**src/rtl/decoder_pkg.sv**
```systemverilog
// Shared decode types and the one decode function used by the streaming decoder.
package decoder_pkg;

    typedef enum logic [1:0] {
        MODE_ONEHOT  = 2'd0,
        MODE_ONECOLD = 2'd1,
        MODE_THERM   = 2'd2,
        MODE_RSVD    = 2'd3
    } dec_mode_e;

    // Widest select the decode function supports; instances slice what they need.
    localparam int unsigned DEC_MAX_SEL_W = 8;
    localparam int unsigned DEC_MAX_OUT   = 1 << DEC_MAX_SEL_W;

    // One bit wider than a select so that NUM_OUT itself is representable.
    typedef logic [DEC_MAX_SEL_W:0]  dec_idx_t;
    // Bit DEC_MAX_OUT carries the error flag, bits below it the decoded word.
    typedef logic [DEC_MAX_OUT:0]    dec_word_t;

    // Returns {err, y}. Out-of-range selects and the reserved mode give y=0, err=1.
    function automatic dec_word_t dec_word(input logic [DEC_MAX_SEL_W-1:0] sel,
                                           input dec_mode_e                 mode,
                                           input dec_idx_t                  num_out);
        dec_word_t w;
        dec_idx_t  sel_x;
        dec_idx_t  idx;
        w     = '0;
        sel_x = {1'b0, sel};
        if (mode == MODE_RSVD || sel_x >= num_out) begin
            w[DEC_MAX_OUT] = 1'b1;
        end else begin
            for (int i = 0; i < int'(DEC_MAX_OUT); i++) begin
                idx = dec_idx_t'(i);
                if (idx < num_out) begin
                    case (mode)
                        MODE_ONEHOT:  w[idx] = (idx == sel_x);
                        MODE_ONECOLD: w[idx] = (idx != sel_x);
                        MODE_THERM:   w[idx] = (idx <= sel_x);
                        default:      w[idx] = 1'b0;
                    endcase
                end
            end
        end
        return w;
    endfunction

endpackage

```
**src/rtl/dec_skid_buf.sv**
```systemverilog
// Output register plus one skid entry; in_ready is purely registered.
module dec_skid_buf
    import decoder_pkg::*;
#(
    parameter int unsigned W = 9
) (
    input  logic         clk,
    input  logic         rst_n,
    input  logic         in_valid,
    output logic         in_ready,
    input  logic [W-1:0] in_data,
    output logic         out_valid,
    input  logic         out_ready,
    output logic [W-1:0] out_data
);

    logic         out_valid_q, out_valid_d;
    logic [W-1:0] out_data_q,  out_data_d;
    logic         skid_valid_q, skid_valid_d;
    logic [W-1:0] skid_data_q,  skid_data_d;
    logic         in_accept;
    logic         out_load;

    // Next state: refill the output from skid first, park a beat in skid when stalled.
    always_comb begin
        in_accept    = in_valid && !skid_valid_q;
        out_load     = !out_valid_q || out_ready;
        out_valid_d  = out_valid_q;
        out_data_d   = out_data_q;
        skid_valid_d = skid_valid_q;
        skid_data_d  = skid_data_q;
        if (out_load) begin
            if (skid_valid_q) begin
                out_valid_d  = 1'b1;
                out_data_d   = skid_data_q;
                skid_valid_d = 1'b0;
            end else begin
                out_valid_d = in_accept;
                if (in_accept) begin
                    out_data_d = in_data;
                end
            end
        end else if (in_accept) begin
            skid_valid_d = 1'b1;
            skid_data_d  = in_data;
        end
    end

    // State registers; reset empties both stages so no beat survives.
    always_ff @(posedge clk or negedge rst_n) begin
        if (!rst_n) begin
            out_valid_q  <= 1'b0;
            out_data_q   <= '0;
            skid_valid_q <= 1'b0;
            skid_data_q  <= '0;
        end else begin
            out_valid_q  <= out_valid_d;
            out_data_q   <= out_data_d;
            skid_valid_q <= skid_valid_d;
            skid_data_q  <= skid_data_d;
        end
    end

    assign in_ready  = !skid_valid_q;
    assign out_valid = out_valid_q;
    assign out_data  = out_data_q;

endmodule

```
**src/rtl/decoder_stream.sv**
```systemverilog
// Registered N-to-M decoder with valid/ready streaming and a saturating error counter.
module decoder_stream
    import decoder_pkg::*;
#(
    parameter int unsigned SEL_W     = 3,
    parameter int unsigned NUM_OUT   = 8,
    parameter int unsigned ERR_CNT_W = 8
) (
    input  logic                 clk,
    input  logic                 rst_n,
    input  logic                 in_valid,
    output logic                 in_ready,
    input  logic [SEL_W-1:0]     in_sel,
    input  logic [1:0]           in_mode,
    output logic                 out_valid,
    input  logic                 out_ready,
    output logic [NUM_OUT-1:0]   out_y,
    output logic                 out_err,
    output logic [ERR_CNT_W-1:0] err_cnt,
    input  logic                 err_clr
);

    logic [SEL_W-1:0]     sel_gated;
    logic [1:0]           mode_gated;
    dec_word_t            dec_full;
    logic                 dec_err;
    logic [NUM_OUT-1:0]   dec_y;
    logic                 unused_dec;
    logic                 in_accept;
    logic [NUM_OUT:0]     out_word;
    logic [ERR_CNT_W-1:0] err_cnt_q, err_cnt_d;

    // Decode at input capture; inputs are masked when idle so X on in_sel stays contained.
    always_comb begin
        sel_gated  = in_valid ? in_sel  : '0;
        mode_gated = in_valid ? in_mode : 2'd0;
        dec_full   = dec_word(DEC_MAX_SEL_W'(sel_gated), dec_mode_e'(mode_gated),
                              dec_idx_t'(NUM_OUT));
        dec_y      = dec_full[NUM_OUT-1:0];
        dec_err    = dec_full[DEC_MAX_OUT];
        unused_dec = ^dec_full;
    end

    assign in_accept = in_valid && in_ready;

    dec_skid_buf #(
        .W (NUM_OUT + 1)
    ) u_skid (
        .clk       (clk),
        .rst_n     (rst_n),
        .in_valid  (in_valid),
        .in_ready  (in_ready),
        .in_data   ({dec_err, dec_y}),
        .out_valid (out_valid),
        .out_ready (out_ready),
        .out_data  (out_word)
    );

    assign out_err = out_word[NUM_OUT];
    assign out_y   = out_word[NUM_OUT-1:0];

    // Error counter: clear wins, otherwise count accepted error beats up to all-ones.
    always_comb begin
        err_cnt_d = err_cnt_q;
        if (err_clr) begin
            err_cnt_d = '0;
        end else if (in_accept && dec_err && (err_cnt_q != '1)) begin
            err_cnt_d = err_cnt_q + 1'b1;
        end
    end

    // Error counter register.
    always_ff @(posedge clk or negedge rst_n) begin
        if (!rst_n) begin
            err_cnt_q <= '0;
        end else begin
            err_cnt_q <= err_cnt_d;
        end
    end

    assign err_cnt = err_cnt_q;

endmodule

```
**config.mk**
```make
export PLATFORM = ihp-sg13g2
export DESIGN_NAME = decoder_stream
export DESIGN_NICKNAME = d
export VERILOG_FILES = /design/src/rtl/decoder_pkg.sv /design/src/rtl/dec_skid_buf.sv /design/src/rtl/decoder_stream.sv
export SDC_FILE = /design/constraint.sdc
export NUM_CORES = 1
export LEC_CHECK = 0
export ABC_AREA = 1
export BUFFER_PORTS_ARGS = -buffer_cell sg13g2_buf_2
export CAP_MARGIN = 10
export CORE_UTILIZATION = 33
export DETAILED_ROUTE_END_ITERATION = 10
export PLACE_DENSITY = 0.53
export SLEW_MARGIN = 30
export SYNTH_ARGS = -nofsm -noshare
export SYNTH_HDL_FRONTEND = slang
export SYNTH_SLANG_ARGS = --single-unit
```
**constraint.sdc**
```tcl
create_clock -name clk -period 1 [get_ports clk]
set_clock_uncertainty 0.1 [all_clocks]
set_input_delay 0.3 -clock clk [delete_from_list [all_inputs] [get_ports clk]]
set_output_delay 0.3 -clock clk [all_outputs]
set_load 0.005 [all_outputs]
```
==> summary.md, run 1 <==
| Metric | Value |
|---|---|
| Antenna-violating nets left | 0 |
| Slew of the pin with the lowest slew margin | 0.168 ns |
| Total length of routed wires | 5.66 mm |
| Final worst path period need | 1.13 ns |
| Clock Root Buffer | sg13g2_buf_4 |
| Latest clock arrival within the worst-skew pair | 0.20 ns |
| Hold violation count in the final report | 0 |
| Final weighted congestion of routability-driven global placement | 0.489 |
| Reg-to-reg startpoint | err_cnt[1] |
| Result of the run | finished with violations |
| Count of pins on the block boundary | 29 |
| Fraction of power spent switching nets | 18.8% |
| Clock-pin slew reported for the worst setup and hold paths after clock tree synthesis | 0.06 ns |
| Vias in the first global route | 1561 |
| Total number of H-tree levels | 2 |
| Count of TritonRoute iterations in the first routing pass | 4 |
| Global-route wire length before repair | 8.85 mm |
| Input/output buffers | 28 |
| DP Cell Count | 278 |
| Vias/cell | 5.32 |
| Die Height | 127 um |
| Count of unresolved DRC violations after routing | 0 |
| Number of different library cells in the post-synthesis netlist | 22 |
| Die outline area | 16100 um2 |
| Number of non-filler instances in the completed layout | 291 |
| Cells taking the most area after synthesis | sg13g2_dfrbpq_1, sg13g2_nand2_1, sg13g2_a21oi_1 |
| Critical path required time | 0.99 ns |
| Post-route fraction of the period consumed by the critical path | 113% |
| TritonCTS buffer count | 5 |
| Overall global routing resource usage | 5.02% |
| TritonCTS clock tree | done |
| Setup slack on the worst flop-to-flop path | -0.13 ns |
| Leakage dissipation | 272 nW |
| Share of layout cells above drive strength 1 | 28.5% |
| Number of slew-limit violations in the final report | 0 |
| Final setup slack of the worst path | -0.127 ns |
| Clock tree sinks | 28 |
| Area share of the leading cell type in the synthesized netlist | 49.3% |
| Classification of the worst setup path | reg2reg |
| Final HPWL DP | 4.50 mm |
| Most common flop cell mapped by yosys | sg13g2_dfrbpq_1 |
| Number of antenna violations at the first check in global routing | 0 |
| Synthesized area per cell | 14.4 um2 |
| Peak supply drop | 9.52 mV |
| Hold-fix buffers, CTS | 0 |
| Highest achievable clock rate | 888 MHz |
| Pin count of the biggest net entering global routing | 9 |
| Cell taking the most area after synthesis | sg13g2_dfrbpq_1 |
| Core area | 7930 um2 |
| Buffers from clock root to sink, at most | 2 |
| RSZ-0062 raised after global routing | yes |
| Number of cells on the worst reg-to-reg path | 7 |
| Critical Path AT | 1.12 ns |
| Number of cells on the worst hold path | 2 |
| Combinational share of power | 16.9% |
| Fill cell instance count of the final layout | 503 |
| First DRT Iteration DRCs | 104 |
| Part of the power in the clock network | 16.9% |
| Worst flop-to-flop path endpoint | err_cnt[4] |
| Total number of placement rows | 23 |
| Remaining global-route overflow | 0 |
| Seq cells post-synth | 28 |
| Final Core Density | 48.8% |
| Max-cap check violation count | 0 |
| Syn Nets | 203 |
| Post-layout nets | 300 |
| Sum of Metal4 wire segment lengths after detailed routing | 78 um |
| Cell area after synthesis | 2780 um2 |
| YS warnings | 1 |
| Relative slew margins | 93.3% |
| Average wire length per cell after detail routing | 19.4 um |
| Min-delay src | err_clr |
| Wire length on Metal2 | 2.88 mm |
| Layout Area Growth over Synthesis | 39.1% |
| Post-synthesis instance total | 193 |
| Starting density of the core | 35.1% |
| Top metal layer carrying routed signals | Metal4 |
| Maximum fanout count along the critical path | 4 |
| End point of the worst hold path | err_cnt[7] |
| Flop pwr share | 66.2% |
| Sequential element share of the synthesized area | 49.3% |
| Final setup vio count | 8 |
| DR vias | 1547 |
| Cell area power density | 698 nW/um2 |
| Metal3 routed wirelength | 2.70 mm |
| Classification of the worst-slack hold path | in2reg |
| Switching power | 0.507 mW |
| Kind of launch point of the worst setup path | flip-flop |
| Number of max-fanout violations in the final report | 0 |
| Inserted tap cell count | 0 |
| Internal power contribution | 2.20 mW |
| Most frequent cell after synthesis | sg13g2_nand2_1 |
| Capturing element type of the critical path | flip-flop |
| Most frequent cells after synthesis | sg13g2_nand2_1, sg13g2_dfrbpq_1, sg13g2_inv_1 |
| Number of diodes added for antenna fixing | 0 |
| Violated checks | setup timing |
| Die extent in x | 127 um |
worst max-delay path: stages (launching register included):
cell             delay (ns)
sg13g2_dfrbpq_2        0.19
sg13g2_nand3_1         0.13
sg13g2_nor3_2          0.12
sg13g2_nand4_1         0.18
sg13g2_nand2_2         0.10
sg13g2_buf_1           0.10
sg13g2_nand3_1         0.07
sg13g2_nand2_1         0.05
through the flow:
stage	hold slack [ns]	worst slack [ns]	area (um2)	TNS, ns	power (mW)
6_report	0.171	-0.127	3870	-0.855	2.70
5_1_grt	0.167	-0.210	3870	-1.67	2.83
4_1_cts	0.168	-0.135	3720	-0.880	2.70
3_5_place_dp	0.185	-0.229	3550	-4.36	2.23
3_3_place_gp	0.189	-0.196	3550	-4.18	2.23
2_1_floorplan	0.176	-0.0949	2850	-0.700	2.00
placed cells by master, fill, tap and decap left out, types with 10 or more instances in the layout:
| cell | n |
|---|---|
| sg13g2_buf_2 | 36 |
| sg13g2_a21oi_1 | 14 |
| sg13g2_dfrbpq_1 | 23 |
| sg13g2_nor2_1 | 10 |
| sg13g2_buf_8 | 10 |
| sg13g2_o21ai_1 | 11 |
| sg13g2_nand3_1 | 14 |
| sg13g2_inv_1 | 21 |
| sg13g2_nand2_1 | 38 |
| sg13g2_buf_1 | 49 |
power groups by stage:
stage	Combinational (mW)	Sequential, mW	Clock (mW)
final	0.457	1.79	0.456
after CTS	0.437	1.79	0.472
after detailed placement	0.419	1.81	0
after global placement	0.420	1.81	0
after floorplan	0.199	1.80	0
after global routing	0.509	1.80	0.516
worst max path at each step:
stage | start | end | depth (start not counted)
2_1_floorplan | err_cnt[0] | err_cnt[1] | 7
3_5_place_dp | in_valid | u_skid.skid_data_q[3] | 6
6_report | err_cnt[1] | err_cnt[4] | 7
3_3_place_gp | in_valid | u_skid.skid_data_q[2] | 6
5_1_grt | err_cnt[1] | err_cnt[2] | 7
4_1_cts | err_cnt[1] | err_cnt[4] | 7
routing by layer:
| layer | GRT usage [%] | vias up |
|---|---|---|
| Metal2 | 11.4 | 671 |
| Metal5 | 0 | - |
| Metal3 | 8.93 | 15 |
| Metal1 | - | 861 |
| Metal4 | 0 | 0 |
final cells by class:
cell class	instances	area, um2	area share, %
timing repair buffer	95	940	24.3
clock buffer	8	94.3	2.44
sequential	28	1380	35.7
inverter	27	165	4.26
multi-input combinational	133	1290	33.4
kinds of logic after synthesis:
| group | after synthesis | share of synthesized area (%) |
|---|---|---|
| flip-flops | 28 | 49.3 |
| buffers and inverters | 32 | 6.91 |
| AND/OR/NAND/NOR | 92 | 27.3 |
| AO/OA/AOI/OAI | 32 | 10.8 |
| XOR/XNOR | 1 | 0.522 |
| multiplexers | 8 | 5.22 |
state kept, by name (all words and copies together) (netlist names):
name / cells
u_skid.out_data: 9
u_skid.out_valid: 1
u_skid.skid_valid_q: 1
u_skid.skid_data_q: 9
err_cnt: 8
repair_timing:
item | in CTS | in global routing
resized for setup | 9 | 26
endpoints found under the setup margin | 12 | 32
pin swaps | 4 | 10
setup buffers | 2 | 3
gates cloned | 0 | 0
Note: power is estimated with default switching activity, not from simulation.
==> run 2: changes to the inputs <==
==> constraint.sdc (replaced) <==
create_clock -name clk -period 1 [get_ports clk]
set_clock_uncertainty 0.1 [all_clocks]
set_input_delay 0.05 -clock clk [delete_from_list [all_inputs] [get_ports clk]]
set_output_delay 0.05 -clock clk [all_outputs]
set_load 0.005 [all_outputs]
==> summary.md, run 2 (synthesis results as in run 1) <==
| Metric | Value |
|---|---|
| Result of the run | finished with violations |
| Violated checks | setup timing |
| Worst flop-to-flop path endpoint | err_cnt[5] |
| Remaining global-route overflow | 0 |
| Placement Cell Area | 3290 um2 |
| Post-layout nets | 278 |
| Clock tree sinks | 28 |
| Metal3 routed wirelength | 2.60 mm |
| Kind of launch point of the worst setup path | flip-flop |
| Count of pins on the block boundary | 29 |
| Total number of H-tree levels | 2 |
| Setup slack on the worst flop-to-flop path | -0.11 ns |
| Buffers from clock root to sink, at most | 2 |
| Final worst path period need | 1.11 ns |
| Maximum fanout count along the critical path | 3 |
| Post-placement setup slack | -0.108 ns |
| Relative slew margins | 91.8% |
| Bufs and invs on worst path | 1 |
| Critical Path AT | 1.09 ns |
| Total length of routed wires | 5.50 mm |
| Core area | 7930 um2 |
| Die outline area | 16100 um2 |
| Most common cell after layout, fill and taps aside | sg13g2_nand2_1 |
| Count of TritonRoute iterations in the first routing pass | 4 |
| Clock Root Buffer | sg13g2_buf_4 |
| Commonest cells after routing, fill and taps aside | sg13g2_nand2_1, sg13g2_buf_1, sg13g2_buf_2 |
| Worst Setup SP | err_cnt[1] |
| Critical path required time | 0.98 ns |
| Vias/cell | 5.47 |
| Number of non-filler instances in the completed layout | 269 |
| Hold violation count in the final report | 0 |
| Average wire length per cell after detail routing | 20.4 um |
| Final Core Density | 45.1% |
| Antenna-violating nets left | 0 |
| RSZ-0062 raised after global routing | yes |
| Number of cells on the worst hold path | 5 |
| TritonCTS buffer count | 5 |
| Reg-to-reg startpoint | err_cnt[1] |
| Fill cell instance count of the final layout | 516 |
| Peak supply drop | 16.4 mV |
| Count of unresolved DRC violations after routing | 0 |
| Wire length on Metal2 | 2.82 mm |
| Pin count of the biggest net entering global routing | 9 |
| Number of cells on the worst reg-to-reg path | 7 |
| Slew of the pin with the lowest slew margin | 0.206 ns |
| Cell area power density | 747 nW/um2 |
| Clock-pin slew reported for the worst setup and hold paths after clock tree synthesis | 0.05 ns |
| Die Height | 127 um |
| Max-cap check violation count | 0 |
| TritonCTS clock tree | done |
| Final setup vio count | 8 |
| Highest achievable clock rate | 902 MHz |
| Vias in the first global route | 1558 |
| Number of slew-limit violations in the final report | 0 |
| Total number of placement rows | 23 |
| First DRT Iteration DRCs | 85 |
| Min-delay src | out_ready |
| Starting density of the core | 35.1% |
| Share of layout cells above drive strength 1 | 22.3% |
| Number of antenna violations at the first check in global routing | 0 |
| Leakage dissipation | 284 nW |
| Post-route fraction of the period consumed by the critical path | 111% |
| Input/output buffers | 28 |
| Latest clock arrival within the worst-skew pair | 0.20 ns |
| Layout Area Growth over Synthesis | 28.4% |
| End point of the worst hold path | u_skid.skid_valid_q |
| Inserted tap cell count | 0 |
| Cell-by-cell trace of the critical path | nand3_1 -> nor3_2 -> nand4_1 -> nand2_2 -> buf_1 -> nand3_1 -> nand2_2 |
| Number of diodes added for antenna fixing | 0 |
| DR vias | 1472 |
| Sum of Metal4 wire segment lengths after detailed routing | 58 um |
| Peak per-stage delay on the critical path | 0.19 ns |
| Classification of the worst-slack hold path | in2reg |
| DP Cell Count | 254 |
| Post-Route Setup TNS | -0.611 ns |
| Overall global routing resource usage | 5.05% |
| Cell area after layout | 3570 um2 |
| Final HPWL DP | 4.30 mm |
| Classification of the worst setup path | reg2reg |
| Global-route wire length before repair | 8.97 mm |
| Cell family contributing the most delay on the critical path | simple AND/OR/NAND/NOR gates |
| Final setup slack of the worst path | -0.109 ns |
| Final weighted congestion of routability-driven global placement | 0.469 |
| Capturing element type of the critical path | flip-flop |
| Slowest cell on the critical path | sg13g2_dfrbpq_2 |
| Number of max-fanout violations in the final report | 0 |
| Die extent in x | 127 um |
[run 2: what timing repair did]
| action | CTS | global route |
|---|---|---|
| pin swaps | 3 | 4 |
| endpoints found under the hold margin | 5 | 0 |
| setup buffers | 2 | 2 |
| hold buffers | 3 | 0 |
| setup endpoints to repair | 16 | 27 |
| gates resized for setup | 1 | 19 |
[run 2: through the flow]
step	total power [mW]	hold WS [ns]
after floorplan	1.99	0.00272
after global placement	2.18	0.140
after detailed placement	2.18	0.139
after CTS	2.66	0.0425
after global routing	2.80	0.0133
final	2.67	0.0153
[run 2: area by class of cell]
class	instances	area, um2	area share (%)
clock buffer	8	94.3	2.64
inverter	27	154	4.32
multi-input combinational	133	1270	35.5
sequential	28	1380	38.5
timing repair buffer	73	680	19.0
[run 2: power breakdown]
group          internal, mW  switching [mW]
sequential             1.73          0.0547
combinational         0.215           0.202
clock                 0.219           0.249
[run 2: worst max path at each step]
stage / endpoint / slack (ns) / depth (start not counted)
after global placement: err_cnt[2] / -0.10 / 7
final: err_cnt[5] / -0.11 / 7
after global routing: err_cnt[4] / -0.20 / 7
after floorplan: err_cnt[1] / -0.09 / 7
after CTS: err_cnt[2] / -0.09 / 7
after detailed placement: err_cnt[2] / -0.11 / 7
[run 2: per-layer routing]
layer / share of wire [%] / global-route usage, % / up-vias
Metal5: 0.45 / 0 / -
Metal2: 51 / 12.1 / 644
Metal1: - / - / 811
Metal4: 1.1 / 0 / 2
Metal3: 47 / 8.51 / 15
[run 2: worst min-delay path: stages]
cell and delay, ns:
sg13g2_buf_2 0.06, sg13g2_nor2b_2 0.04, sg13g2_inv_2 0.03, sg13g2_buf_1 0.07, sg13g2_a21oi_1 0.03
==> run 3: changes to the inputs <==
CELL_PAD_IN_SITES_DETAIL_PLACEMENT = 0   (was default)
CELL_PAD_IN_SITES_GLOBAL_PLACEMENT = 1   (was default)
PLACE_DENSITY = 0.66   (was 0.53)
==> summary.md, run 3 (synthesis results as in run 1) <==
| Metric | Value |
|---|---|
| Vias/cell | 5.35 |
| Bufs and invs on worst path | 1 |
| Final setup vio count | 6 |
| Worst Setup SP | err_cnt[1] |
| Die Height | 127 um |
| Leakage dissipation | 285 nW |
| Total number of placement rows | 23 |
| Core area | 7930 um2 |
| Cell family contributing the most delay on the critical path | simple AND/OR/NAND/NOR gates |
| Number of cells on the worst reg-to-reg path | 7 |
| Capturing element type of the critical path | flip-flop |
| Average wire length per cell after detail routing | 19.0 um |
| Final weighted congestion of routability-driven global placement | 0.488 |
| Relative slew margins | 92.5% |
| Antenna-violating nets left | 0 |
| Hold violation count in the final report | 0 |
| Number of antenna violations at the first check in global routing | 0 |
| Input/output buffers | 28 |
| Highest achievable clock rate | 925 MHz |
| Total length of routed wires | 5.29 mm |
| Library cell appearing most often on the critical path | sg13g2_nand3_1 |
| Final worst path period need | 1.08 ns |
| Metal3 routed wirelength | 2.51 mm |
| Number of diodes added for antenna fixing | 0 |
| Fill cell instance count of the final layout | 502 |
| Classification of the worst setup path | reg2reg |
| TritonCTS clock tree | done |
| Inserted tap cell count | 0 |
| Count of TritonRoute iterations in the first routing pass | 4 |
| Peak per-stage delay on the critical path | 0.19 ns |
| Worst path depth | 7 |
| Final setup slack of the worst path | -0.0816 ns |
| Starting density of the core | 35.1% |
| Slowest cell on the critical path | sg13g2_dfrbpq_2 |
| Overall global routing resource usage | 4.73% |
| Cell-by-cell trace of the critical path | nand3_1 -> nor3_2 -> nand4_1 -> nand2_2 -> buf_1 -> nand3_1 -> nand2_1 |
| Cell area after layout | 3590 um2 |
| Result of the run | finished with violations |
| Placement Cell Area | 3340 um2 |
| Worst flop-to-flop path endpoint | err_cnt[3] |
| Post-route fraction of the period consumed by the critical path | 108% |
| Die extent in x | 127 um |
| Clock tree sinks | 28 |
| Pin count of the biggest net entering global routing | 9 |
| Overall power of the completed layout | 2.64 mW |
| RSZ-0062 raised after global routing | yes |
| DR vias | 1488 |
| Count of pins on the block boundary | 29 |
| Most common cell after layout, fill and taps aside | sg13g2_buf_1 |
| Max-cap check violation count | 0 |
| Layout Area Growth over Synthesis | 29.0% |
| Die outline area | 16100 um2 |
| Clock-pin slew reported for the worst setup and hold paths after clock tree synthesis | 0.05 ns |
| Top metal layer carrying routed signals | Metal4 |
| Setup slack on the worst flop-to-flop path | -0.08 ns |
| TritonCTS buffer count | 5 |
| Commonest cells after routing, fill and taps aside | sg13g2_buf_1, sg13g2_nand2_1, sg13g2_buf_2 |
| Post-Route Setup TNS | -0.397 ns |
| Combined flip-flop and latch cell area | 1380 um2 |
| Total number of H-tree levels | 2 |
| Buffers from clock root to sink, at most | 2 |
| Global-route wire length before repair | 8.64 mm |
| Cell area power density | 735 nW/um2 |
| Share of layout cells above drive strength 1 | 20.1% |
| Classification of the worst-slack hold path | in2reg |
| Wire length on Metal2 | 2.73 mm |
| Peak supply drop | 6.57 mV |
| Maximum fanout count along the critical path | 7 |
| Clock Root Buffer | sg13g2_buf_4 |
| Latest clock arrival within the worst-skew pair | 0.19 ns |
| Critical Path AT | 1.06 ns |
| Remaining global-route overflow | 0 |
| Number of max-fanout violations in the final report | 0 |
| Worst setup endpoint | err_cnt[3] |
| Post-layout nets | 287 |
| Vias in the first global route | 1596 |
| First DRT Iteration DRCs | 62 |
| Kind of launch point of the worst setup path | flip-flop |
| Sum of Metal4 wire segment lengths after detailed routing | 47 um |
| Critical path required time | 0.98 ns |
| Final HPWL DP | 4.19 mm |
| Slew of the pin with the lowest slew margin | 0.187 ns |
| Violated checks | setup timing |
| Multi-input gate area | 1250 um2 |
| Count of unresolved DRC violations after routing | 0 |
| Reg-to-reg startpoint | err_cnt[1] |
| Number of slew-limit violations in the final report | 0 |
run 3: area by class of cell:
class	instances	share of cell area (%)
timing repair buffer	82	20.0
clock buffer	8	2.63
inverter	27	4.24
multi-input combinational	133	34.8
sequential	28	38.4
run 3: through the flow:
stage	utilization (%)	worst slack, ns	instances	hold slack, ns
6_report	45.3	-0.0816	278	0.0187
5_1_grt	45.3	-0.164	278	0.0241
4_1_cts	44.0	-0.0691	271	0.00306
3_5_place_dp	42.1	-0.0634	259	0.140
3_3_place_gp	42.1	-0.0384	259	0.144
2_1_floorplan	-	-0.0949	193	0.00272
run 3: report_power, final:
| group | internal [mW] | total (mW) | switching, mW |
|---|---|---|---|
| clock network | 0.219 | 0.449 | 0.230 |
| logic | 0.210 | 0.405 | 0.195 |
| registers | 1.73 | 1.78 | 0.0523 |
| total | 2.16 | 2.64 | 0.477 |
run 3: timing repair:
item                       4_1_cts  5_1_grt
setup buffers                    9        6
setup endpoints to repair       22       26
hold buffers                     2        1
gates resized for setup          3       10
hold endpoints to repair         2        2
run 3: worst min path at each step:
stage / start / to / slack (ns) / cells after the start
final: out_ready / u_skid.skid_valid_q / 0.02 / 5
after global routing: out_ready / u_skid.skid_valid_q / 0.02 / 5
after CTS: rst_n / u_skid.out_data[1] / 0.003 / 1
after detailed placement: err_clr / err_cnt[7] / 0.14 / 2
after global placement: err_clr / err_cnt[7] / 0.14 / 2
after floorplan: err_clr / err_cnt[7] / 0.003 / 1
run 3: tightest hold or removal path: cells and delay by family:
family                 cells  cell delay, ns
AO/OA/AOI/OAI              1            0.03
AND/OR/NAND/NOR            1            0.03
buffers and inverters      3            0.16
run 3: routing by layer:
| layer | vias up | global-route usage [%] |
|---|---|---|
| Metal1 | 828 | - |
| Metal2 | 644 | 11.1 |
| Metal3 | 16 | 8.15 |
| Metal4 | 0 | 0 |
| Metal5 | - | 0 |
